`config.mk`:
```
export PLATFORM = ihp-sg13g2
export DESIGN_NAME = neopixel_frame_fetch
export DESIGN_NICKNAME = d
export VERILOG_FILES = /design/src/rtl/neopixel_pkg.sv /design/src/rtl/neopixel_pixel_ram.sv /design/src/rtl/neopixel_frame_fetch.sv
export SDC_FILE = /design/constraint.sdc
export NUM_CORES = 1
export LEC_CHECK = 0
export ABC_AREA = 1
export BUFFER_PORTS_ARGS = -buffer_cell sg13g2_buf_1
export CAP_MARGIN = 20
export CORE_MARGIN = 22
export CORE_UTILIZATION = 30
export DETAILED_ROUTE_END_ITERATION = 8
export PLACE_DENSITY = 0.43
export SYNTH_ARGS = -nofsm -noshare
export SYNTH_HDL_FRONTEND = slang
export SYNTH_SLANG_ARGS = --single-unit
```
`constraint.sdc`:
```
create_clock -name CLK_10MHZ -period 1.7 [get_ports CLK_10MHZ]
set_input_delay 0.17 -clock CLK_10MHZ [delete_from_list [all_inputs] [get_ports CLK_10MHZ]]
set_output_delay 0.17 -clock CLK_10MHZ [all_outputs]
set_load 0.02 [all_outputs]
```
`src/rtl/neopixel_pkg.sv`:
```
// Shared widths, byte-lane positions and fetch state encoding for the NeoPixel frame fetcher.
package neopixel_pkg;

    localparam int PIX_W = 24;

    // Host order is {R, G, B}; the serializer wants G first on the wire, i.e. {B, R, G}.
    localparam int HOST_R_LSB = 16;
    localparam int HOST_G_LSB = 8;
    localparam int HOST_B_LSB = 0;
    localparam int WIRE_G_LSB = 0;
    localparam int WIRE_R_LSB = 8;
    localparam int WIRE_B_LSB = 16;

    typedef enum logic [2:0] {
        IDLE,
        FETCH,
        SCALE,
        PRESENT,
        DONE
    } fetchState_t;

    function automatic logic [PIX_W-1:0] hostToWire(input logic [PIX_W-1:0] host);
        logic [PIX_W-1:0] wireWord;
        wireWord = '0;
        wireWord[WIRE_G_LSB +: 8] = host[HOST_G_LSB +: 8];
        wireWord[WIRE_R_LSB +: 8] = host[HOST_R_LSB +: 8];
        wireWord[WIRE_B_LSB +: 8] = host[HOST_B_LSB +: 8];
        return wireWord;
    endfunction

endpackage

```
`src/rtl/neopixel_pixel_ram.sv`:
```
// Frame buffer: one write port, one synchronous read-first read port, no reset on contents.
module neopixel_pixel_ram
    import neopixel_pkg::*;
#(
    parameter int PIXELS = 8,
    parameter int ADDR_W = 3
) (
    input  logic              clk_i,
    input  logic              wrEn_i,
    input  logic [ADDR_W-1:0] wrAddr_i,
    input  logic [PIX_W-1:0]  wrData_i,
    input  logic              rdEn_i,
    input  logic [ADDR_W-1:0] rdAddr_i,
    output logic [PIX_W-1:0]  rdData_o
);

    localparam logic [ADDR_W:0] DEPTH = (ADDR_W + 1)'(PIXELS);

    logic [PIX_W-1:0] mem [PIXELS];

    // Both ports update on the same edge, so a colliding read sees the pre-write word.
    always_ff @(posedge clk_i) begin
        if (wrEn_i && ({1'b0, wrAddr_i} < DEPTH)) begin
            mem[wrAddr_i] <= wrData_i;
        end
        if (rdEn_i) begin
            rdData_o <= mem[rdAddr_i];
        end
    end

endmodule

```
`src/rtl/neopixel_frame_fetch.sv`:
```
// Streams the pixel frame to the NeoPixel serializer in wire order over valid/ready.
// Optional per-channel brightness scaling: define NEOPIXEL_FETCH_BRIGHTNESS_EN.
module neopixel_frame_fetch
    import neopixel_pkg::*;
#(
    parameter int PIXELS = 8,
    parameter int ADDR_W = 3
) (
    input  logic              CLK_10MHZ,
    input  logic              RESET_N,
    input  logic              WR_EN,
    input  logic [ADDR_W-1:0] WR_ADDR,
    input  logic [23:0]       WR_DATA,
    input  logic              START,
    input  logic [ADDR_W:0]   PIXEL_COUNT,
    input  logic [7:0]        BRIGHTNESS,
    output logic [23:0]       PIX_DATA,
    output logic              PIX_VALID,
    input  logic              PIX_READY,
    output logic              BUSY,
    output logic              FRAME_DONE
);

    localparam logic [ADDR_W:0] DEPTH = (ADDR_W + 1)'(PIXELS);

    fetchState_t       state_q, state_d;
    logic [ADDR_W-1:0] index_q, index_d;
    logic [ADDR_W:0]   count_q, count_d;
    logic              rdEn;
    logic [PIX_W-1:0]  rdData;
    logic [PIX_W-1:0]  presentWord;
    logic              lastPixel;

    neopixel_pixel_ram #(
        .PIXELS (PIXELS),
        .ADDR_W (ADDR_W)
    ) u_ram (
        .clk_i    (CLK_10MHZ),
        .wrEn_i   (WR_EN),
        .wrAddr_i (WR_ADDR),
        .wrData_i (WR_DATA),
        .rdEn_i   (rdEn),
        .rdAddr_i (index_q),
        .rdData_o (rdData)
    );

    assign lastPixel = ({1'b0, index_q} == (count_q - (ADDR_W + 1)'(1)));

    always_comb begin
        state_d = state_q;
        index_d = index_q;
        count_d = count_q;
        rdEn    = 1'b0;
        case (state_q)
            IDLE: begin
                if (START && (PIXEL_COUNT != '0)) begin
                    count_d = (PIXEL_COUNT > DEPTH) ? DEPTH : PIXEL_COUNT;
                    index_d = '0;
                    state_d = FETCH;
                end
            end
            FETCH: begin
                rdEn = 1'b1;
`ifdef NEOPIXEL_FETCH_BRIGHTNESS_EN
                state_d = SCALE;
`else
                state_d = PRESENT;
`endif
            end
            SCALE:   state_d = PRESENT;
            PRESENT: begin
                if (PIX_READY) begin
                    if (lastPixel) begin
                        state_d = DONE;
                    end else begin
                        index_d = index_q + ADDR_W'(1);
                        state_d = FETCH;
                    end
                end
            end
            DONE:    state_d = IDLE;
            default: state_d = IDLE;
        endcase
    end

    always_ff @(posedge CLK_10MHZ or negedge RESET_N) begin
        if (!RESET_N) begin
            state_q <= IDLE;
            index_q <= '0;
            count_q <= '0;
        end else begin
            state_q <= state_d;
            index_q <= index_d;
            count_q <= count_d;
        end
    end

`ifdef NEOPIXEL_FETCH_BRIGHTNESS_EN
    logic [PIX_W-1:0] pixData_q, pixData_d;

    function automatic logic [7:0] scaleChan(input logic [7:0] chan, input logic [7:0] level);
        logic [15:0] prod;
        prod = 16'(chan) * (16'(level) + 16'd1);
        return prod[15:8];
    endfunction

    // The scaled word is registered so the multipliers sit off the serializer-facing path.
    always_comb begin
        pixData_d = pixData_q;
        if (state_q == SCALE) begin
            pixData_d = hostToWire({scaleChan(rdData[HOST_R_LSB +: 8], BRIGHTNESS),
                                    scaleChan(rdData[HOST_G_LSB +: 8], BRIGHTNESS),
                                    scaleChan(rdData[HOST_B_LSB +: 8], BRIGHTNESS)});
        end
    end

    always_ff @(posedge CLK_10MHZ or negedge RESET_N) begin
        if (!RESET_N) begin
            pixData_q <= '0;
        end else begin
            pixData_q <= pixData_d;
        end
    end

    assign presentWord = pixData_q;
`else
    logic unusedBrightness;
    assign unusedBrightness = ^BRIGHTNESS;
    assign presentWord      = hostToWire(rdData);
`endif

    assign PIX_VALID  = (state_q == PRESENT);
    assign BUSY       = (state_q != IDLE);
    assign FRAME_DONE = (state_q == DONE);
    assign PIX_DATA   = PIX_VALID ? presentWord : '0;

endmodule

```
# [Yosys cells after proc, flatten, opt, wreduce, memory -nomap -nowiden]
# Memory sizes are Yosys's and may differ from the RTL's. A register that Yosys moved wholly into a read port is not among the register bits.
# Index checks and enable logic that the tools add are counted.
[op_classes] addsub=2 n_mux=13 eq_ne=8 reduce_logical=9 magnitude_cmp=1
[op_table] cell="$mux W24" count=1
[op_table] cell="$mux W3" count=6
[op_table] cell="$pmux W3 S3" count=1
[op_table] cell="$eq A3 B2 Y1 const B" count=2
[op_table] cell="$pmux W3 S2" count=1
[op_table] cell="$eq A3 B4 Y1" count=1
[op_table] cell="$gt A4 B4 Y1 const B" count=1
[op_table] cell="$mux W4" count=1
[op_table] cell="$ne A2 B2 Y1 const B" count=2
[op_table] cell="$reduce_and A2 Y1" count=2
[op_table] cell="$reduce_and A4 Y1" count=1
[op_table] cell="$reduce_bool A4 Y1" count=1
[op_table] cell="$sub A4 B1 Y4 const B" count=1
[op_table] cell="$add A3 B1 Y3 const B" count=1
[op_table] cell="$eq A3 B1 Y1 const B" count=1
[op_table] cell="$eq A3 B3 Y1 const B" count=1
[op_table] cell="$logic_not A3 Y1" count=1
[op_table] cell="$mux W1" count=3
[op_table] cell="$reduce_bool A3 Y1" count=1
[op_table] cell="$ne A2 B1 Y1 const B" count=1
[op_table] cell="$reduce_bool A2 Y1" count=1
[op_table] cell="$reduce_or A2 Y1" count=1
[op_table] cell="$logic_and A1 B1 Y1" count=1
[totals] ram_bits=192 output_inout_bits=27 regBits=10 word_cells=37 n_memories=1 in_bits=44
[memory_table] memory="u_ram.mem" words=8 width=24 read_ports=1 rd_clocked_by_memory_dff=1 wr=1 line_no="neopixel_pixel_ram.sv:19" rtl="logic [PIX_W-1:0] mem [PIXELS];"

# [Logic depth before layout (Yosys ltp)]
# Gate-level depths: netlist of run 1.
[logic_depth] word_depth=5 mapped_depth=10 mapped_depth_nobuf=9

# [Modules after synthesis]
# A second synthesis of run 1 with hierarchy kept.
[unflattened] cells_unflattened=1411 hier_area_um2=20813.0
[by_module_without_submodules] mod="neopixel_pixel_ram" instances=1 cells_per_inst=1296 area_per_inst_um2=19439.5
[by_module_without_submodules] mod="neopixel_frame_fetch" instances=1 cells_per_inst=115 area_per_inst_um2=1373.5

# [Least setup slack after synthesis of run 1]
# Ideal clock, no wire load.
[synth_timing] kind="flip-flop to output port" startpoint="register state_q[0]" endpoint="output PIX_DATA[16]" stages_incl_launch_ff=6 arrival_time_ns=0.795 setup_slack_ns=0.735 cell_sequence="dfrbpq_1 -> nand2_2 -> nor2_2 -> inv_2 -> buf_2 -> nor2b_1"
[synth_between] elab_chain_len=2
[synth_rtl] element="from (decl)" line_no="neopixel_frame_fetch.sv:26" rtl="fetchState_t state_q, state_d;"
[synth_rtl] element="from (signal assigned)" line_no="neopixel_frame_fetch.sv:92" rtl="state_q <= state_d;"
[synth_rtl] element="$eq A3 B2 Y1" line_no="neopixel_frame_fetch.sv:132" rtl="assign PIX_VALID = (state_q == PRESENT);"
[synth_rtl] element="net PIX_VALID" line_no="neopixel_frame_fetch.sv:18" rtl="output logic PIX_VALID,"
[synth_rtl] element="$mux W24" line_no="neopixel_frame_fetch.sv:135" rtl="assign PIX_DATA = PIX_VALID ? presentWord : '0;"
[synth_rtl] element="to (decl)" line_no="neopixel_frame_fetch.sv:17" rtl="output logic [23:0] PIX_DATA,"
# The timed path passes the listed nets, and every way through them passes these cells.

# [Worst setup path after layout of run 1]
[layout_timing] startpoint="register state_q[0]" endpoint="output PIX_DATA[20]"
[layout_between] elab_chain_len=2
[layout_rtl] element="$eq A3 B2 Y1" line_no="neopixel_frame_fetch.sv:132"
[layout_rtl] element="$mux W24" line_no="neopixel_frame_fetch.sv:135"
# Every way passes these cells.

==> flow_summary.yaml, run 1 <==
outcome:
  outcome: "finished clean"
route:
  wl_metal2_um: 19500
  first_pass_iters: 4
  drt-initial-drc-count: 250
  ant_nets: 0
  drc: 0
  viasPerCell: 5.28
  routed_wl_um: 39400
  wl_metal4_um: 183
  dr_wl_metal3_um: 19700
  num_vias: 8279
  avgRoutedWirePerCell_um: 25.1
clocking:
  holdBufCountCts: 0
  cts_buffers: 38
  cts_setup_buffers: 0
  cts_tree: "built"
  cts-resized-gates: 0
  clock_latency_ns: 0.30
  clkSinkCount: 226
  clk_path_buf_depth: 3
  path_clk_slew_ns: 0.02
  clockRootBuffer: "buf_8"
  htreeDepth: 3
worst_setup_path:
  crit_path_end_kind: "output port"
  cp.arrival_ns: 1.26
  worstPathMaxFanout: 8
  start_kind: "register"
  critPathKind: "reg2out"
  required_ns: 1.53
  r2r_slack_ns: 0.37
synth:
  synth_top_area_cell: "dfrbpq_1"
  yosys_warnings: 1
  seq_area_frac_synth: 0.570
  ys_ff_latch: 226
  yosysTopAreaCellShare: 0.570
  synth.most_common_cell: "nand2_1"
  synth_area_leaders: "dfrbpq_1, nand2_1, o21ai_1"
  syn-cell-area_um2: 19400
  synth_cell_type_count: 26
  synth_commonest_cells: "nand2_1, dfrbpq_1, o21ai_1"
  synthCells: 1190
  synthFlopType: "dfrbpq_1"
  syn_area_per_cell_um2: 16.3
sta:
  hold_viol: 0
  timing.fmax_ghz: 0.701
  min_period_ns: 1.43
  skew_ns: 0.00915
  period_share: 0.839
  final-setup-viol-count: 0
  relSlewSlack: 0.882
  rsz0062_at_grt: "no"
  whs_ns: 0.0623
  drv_slew: 0
  drv_fanout: 0
  tightest_slew_ns: 0.296
  final.setup.tns_ns: 0
  setup_ws_ns: 0.274
power:
  power_frac_seq: 0.525
  clock_power_share: 0.281
  power.internal_mw: 13.2
  p_comb_frac: 0.194
  switchingPower_mw: 4.14
  switching_share: 0.239
  peakVddDrop_uv: 12100
  power_mw: 17.4
  p_leak_nw: 2670
  p_per_area_nw_per_um2: 746
floorplan:
  initial_core_util: 0.302
  coreArea_um2: 64400
  die_w_um: 299
  die_h_um: 299
  rows: 67
  pin_count: 71
  nWellTaps: 0
  dieArea_um2: 89100
cells_and_area:
  fill_cells: 4201
  final_core_util: 0.361
  drive_above_1_share: 0.0606
  final_cell_area_um2: 23300
  syn_to_final_growth_pct: 19.7
  num_antenna_cells: 0
  fin_cells: 1568
  nets: 1610
placement:
  placed_area_um2: 21600
  place_ws_ns: 0.330
  place.gp.congestion: 0.478
  dp_hpwl_um: 29500
  io_buffers: 62
  place_inst: 1526
grt:
  grt_pass1_wl_um: 60600
  grt_max_degree: 9
  grt_pass1_vias: 8940
  gr-total-overflow: 0
  track_usage: 0.0587
  antenna_found_initial: 0
run:
  max_cap_violations: 0
min_path:
  hold_path.class: "in2reg"
cell type report:
class                   instances  area (um2)  share of cell area
clock buffers                  42        1710              0.0735
tie cells                     216        1570              0.0674
repair buffers                199        1540              0.0661
flip-flops and latches        226       11100               0.476
inverters                      60         365              0.0157
multi-input cells             825        7010               0.301
path summary, 6_finish.rpt:
kind / start / endpoint / cells past startpoint
worst max register to register: index_q[0] / u_ram.rdData_o[1] / 8
min in group asynchronous: RESET_N / count_q[3] / 1
max in group asynchronous: RESET_N / count_q[0] / 2
worst min-delay path: PIXEL_COUNT[2] / count_q[2] / 3
worst max-delay path: state_q[0] / PIX_DATA[20] / 6
worst min register to register: u_ram.mem[4][5] / u_ram.mem[4][5] / 2
layer usage:
layer,vias to the layer above,track usage,share of wire
Metal1,4636,-,-
Metal3,32,0.108,0.50
Metal2,3611,0.128,0.50
Metal4,0,0,0.0047
Metal5,-,0,0
power by group through the flow:
stage | combinational (mW) | clock (mW) | sequential, mW
after detailed placement | 3.47 | 0 | 9.18
after floorplan | 2.55 | 0 | 9.04
after CTS | 3.48 | 4.97 | 9.13
after global placement | 3.45 | 0 | 9.18
final | 3.37 | 4.87 | 9.12
after global routing | 3.92 | 5.15 | 9.21
placed cells by master, fill, tap and decap left out, types with 8 or more instances in the layout:
cell type / Yosys / layout
a21oi_1: 74 / 74
buf_1: 19 / 179
buf_16: 1 / 33
buf_2: 23 / 11
buf_4: 26 / 8
buf_8: 9 / 10
dfrbpq_1: 226 / 226
inv_1: 51 / 51
nand2_1: 245 / 245
nand2_2: 11 / 11
nand2b_1: 97 / 97
nand3_1: 123 / 123
nor2_1: 54 / 54
nor2_2: 9 / 9
nor2b_1: 9 / 9
o21ai_1: 192 / 192
tiehi: 1 / 216
critical path: stages (launching register included):
cell,delay [ns]
dfrbpq_1,0.21
nand2_2,0.09
nor2_2,0.13
inv_2,0.09
buf_1,0.20
nor2_1,0.09
buf_1,0.14
cells by family after synthesis:
| group | Yosys count | share of synthesized area |
|---|---|---|
| buffers and inverters | 138 | 0.0693 |
| flip-flops | 226 | 0.570 |
| other | 1 | 0.000373 |
| AND/OR/NAND/NOR | 555 | 0.234 |
| AO/OA/AOI/OAI | 270 | 0.126 |
state kept, by name, indices dropped and copies added, names as in the netlist:
register        cells
count_q             4
index_q             3
state_q             3
u_ram.mem         192
u_ram.rdData_o     24
No activity file was read; power rests on OpenSTA's default activity.
==> run 2, diff against run 1 <==
Settings changed: ABC_AREA 1 to 0, PLACE_DENSITY 0.43 to 0.45.
Clock period 1.7 ns to 1.2 ns, I/O delays scaled along.
==> run 2 against run 1 <==
  * Clock skew about the same
  * Sequential share of layout area decreased by 0.59 points
  * Flip-flop and latch count unchanged
  * Register-to-register slack got worse by 0.29 ns
  * Routed wire length decreased by 9.3%
  * Critical path type unchanged
  * Critical endpoint is now PIX_DATA[19]
==> flow_summary.yaml, run 2 <==
outcome:
  outcome: "finished clean"
worst_setup_path:
  crit_start: "state_q[2]"
  crit_path_end_kind: "output port"
  start_kind: "register"
  required_ns: 1.08
  critPathKind: "reg2out"
  r2r-start: "state_q[2]"
  cp.arrival_ns: 1.07
  worstPathMaxFanout: 5
sta:
  final-setup-viol-count: 0
  min_period_ns: 1.19
  hold_viol: 0
  whs_ns: 0.0364
  relSlewSlack: 0.899
  tightest_slew_ns: 0.254
  drv_slew: 0
  skew_ns: 0.00866
  setup_ws_ns: 0.0107
  drv_fanout: 0
  final.setup.tns_ns: 0
  period_share: 0.991
  timing.fmax_ghz: 0.841
  rsz0062_at_grt: "yes"
placement:
  place_ws_ns: 0.0708
  place.gp.congestion: 0.472
  io_buffers: 62
  place_inst: 1022
  dp_hpwl_um: 25700
floorplan:
  rows: 66
  die_w_um: 295
  nWellTaps: 0
  die_h_um: 295
  initial_core_util: 0.302
  pin_count: 71
  dieArea_um2: 87000
  coreArea_um2: 62500
route:
  viasPerCell: 5.55
  first_pass_iters: 4
  routed_wl_um: 35700
  drt-initial-drc-count: 168
  avgRoutedWirePerCell_um: 33.1
  num_vias: 5982
  ant_nets: 0
  drc: 0
synth:
  yosysTopAreaCellShare: 0.586
  synth.most_common_cell: "dfrbpq_1"
  synth_cell_type_count: 34
  syn_area_per_cell_um2: 25.7
  yosys_warnings: 1
  synthXorXnorAreaFrac: 0.000768
  synth_comb_area_leader: "multiplexers"
  synthFlopType: "dfrbpq_1"
  ys_ff_latch: 226
  synth_compound_area_frac: 0.0304
  seq_area_frac_synth: 0.586
  synthSimpleGateAreaFrac: 0.0597
  syn-cell-area_um2: 18900
  synth_top_area_cell: "dfrbpq_1"
  synthCells: 735
  synth_area_leaders: "dfrbpq_1, mux2_1, mux4_1"
  synth_commonest_cells: "dfrbpq_1, mux2_1, and2_1"
  muxShareOfSynthArea: 0.284
clocking:
  htreeDepth: 3
  clkSinkCount: 226
  clk_path_buf_depth: 3
  cts_buffers: 38
  clockRootBuffer: "buf_8"
  cts_tree: "built"
  path_clk_slew_ns: 0.02
  clock_latency_ns: 0.30
power:
  p_leak_nw: 2610
  p_per_area_nw_per_um2: 1200
  peakVddDrop_uv: 10300
  power_mw: 28.3
grt:
  antenna_found_initial: 0
  grt_max_degree: 9
  track_usage: 0.0558
  gr-total-overflow: 0
  grt_pass1_vias: 7024
  grt_pass1_wl_um: 53900
cells_and_area:
  fin_cells: 1077
  seqCellArea_um2: 11100
  largestRegisters: "u_ram.mem (192), u_ram.rdData_o (24), count_q (4)"
  num_antenna_cells: 0
  syn_to_final_growth_pct: 24.7
  nets: 1119
  top_register: "u_ram.mem"
  multi_input_area_um2: 7100
  drive_above_1_share: 0.132
  mostFrequentLayoutCell: "dfrbpq_1"
  largest_register_ffs: 192
  layout_common_cells: "dfrbpq_1, tiehi, mux2_1"
  fill_cells: 3780
run:
  max_cap_violations: 0
min_path:
  hold_path.class: "in2reg"
  hp-start: "PIXEL_COUNT[2]"
==> run 2: final cells by class <==
cell class / count / area share
flip-flops and latches: 226 / 0.470
multi-input cells: 428 / 0.301
repair buffers: 161 / 0.0885
clock buffers: 42 / 0.0725
tie cells: 216 / 0.0665
inverters: 4 / 0.00115
==> run 2: report_power, final <==
| part | switching [mW] | total, mW | internal, mW |
|---|---|---|---|
| clock network | 2.35 | 6.89 | 4.54 |
| logic | 3.24 | 8.02 | 4.78 |
| registers | 0.689 | 13.4 | 12.7 |
| total | 6.28 | 28.3 | 22.1 |
==> run 2: stage by stage <==
stage / area, um2 / utilization
after floorplan: 20500 / -
after detailed placement: 21300 / 0.341
after CTS: 23500 / 0.376
after global placement: 21300 / 0.341
after global routing: 23600 / 0.377
final: 23600 / 0.377
==> run 2: cells by family after synthesis <==
logic type	after synthesis
multiplexers	243
AO/OA/AOI/OAI	60
buffers and inverters	80
other	1
flip-flops	226
AND/OR/NAND/NOR	124
XOR/XNOR	1
==> run 2: worst max-delay path, cell delays in order (launching register included) <==
cell	delay [ns]
dfrbpq_2	0.18
nand3b_1	0.17
inv_4	0.12
buf_2	0.12
and2_1	0.09
buf_2	0.09
==> run 2: path summary, 6_finish.rpt <==
kind                            slack (ns)  cells after the start           endpoint
min in group asynchronous             0.12                      1         count_q[3]
worst min-delay path                  0.04                      3         count_q[2]
worst max-delay path                  0.01                      5       PIX_DATA[19]
worst max register to register        0.08                      7         index_q[0]
max in group asynchronous             0.86                      2         state_q[0]
worst min register to register        0.30                      2  u_ram.rdData_o[9]
==> run 2: routing by layer <==
| metal | routed length [um] | global-route usage | up-vias |
|---|---|---|---|
| Metal1 | - | - | 3327 |
| Metal2 | 19100 | 0.132 | 2639 |
| Metal3 | 16500 | 0.0950 | 16 |
| Metal4 | 61 | 0 | 0 |
| Metal5 | 0 | 0 | - |
==> run 2: timing repair <==
item	in CTS	in global routing
endpoints found under the setup margin	25	34
gates resized for setup	54	10
setup buffers	13	2
hold endpoints to repair	2	0
hold buffers	2	0
pin swaps	11	2
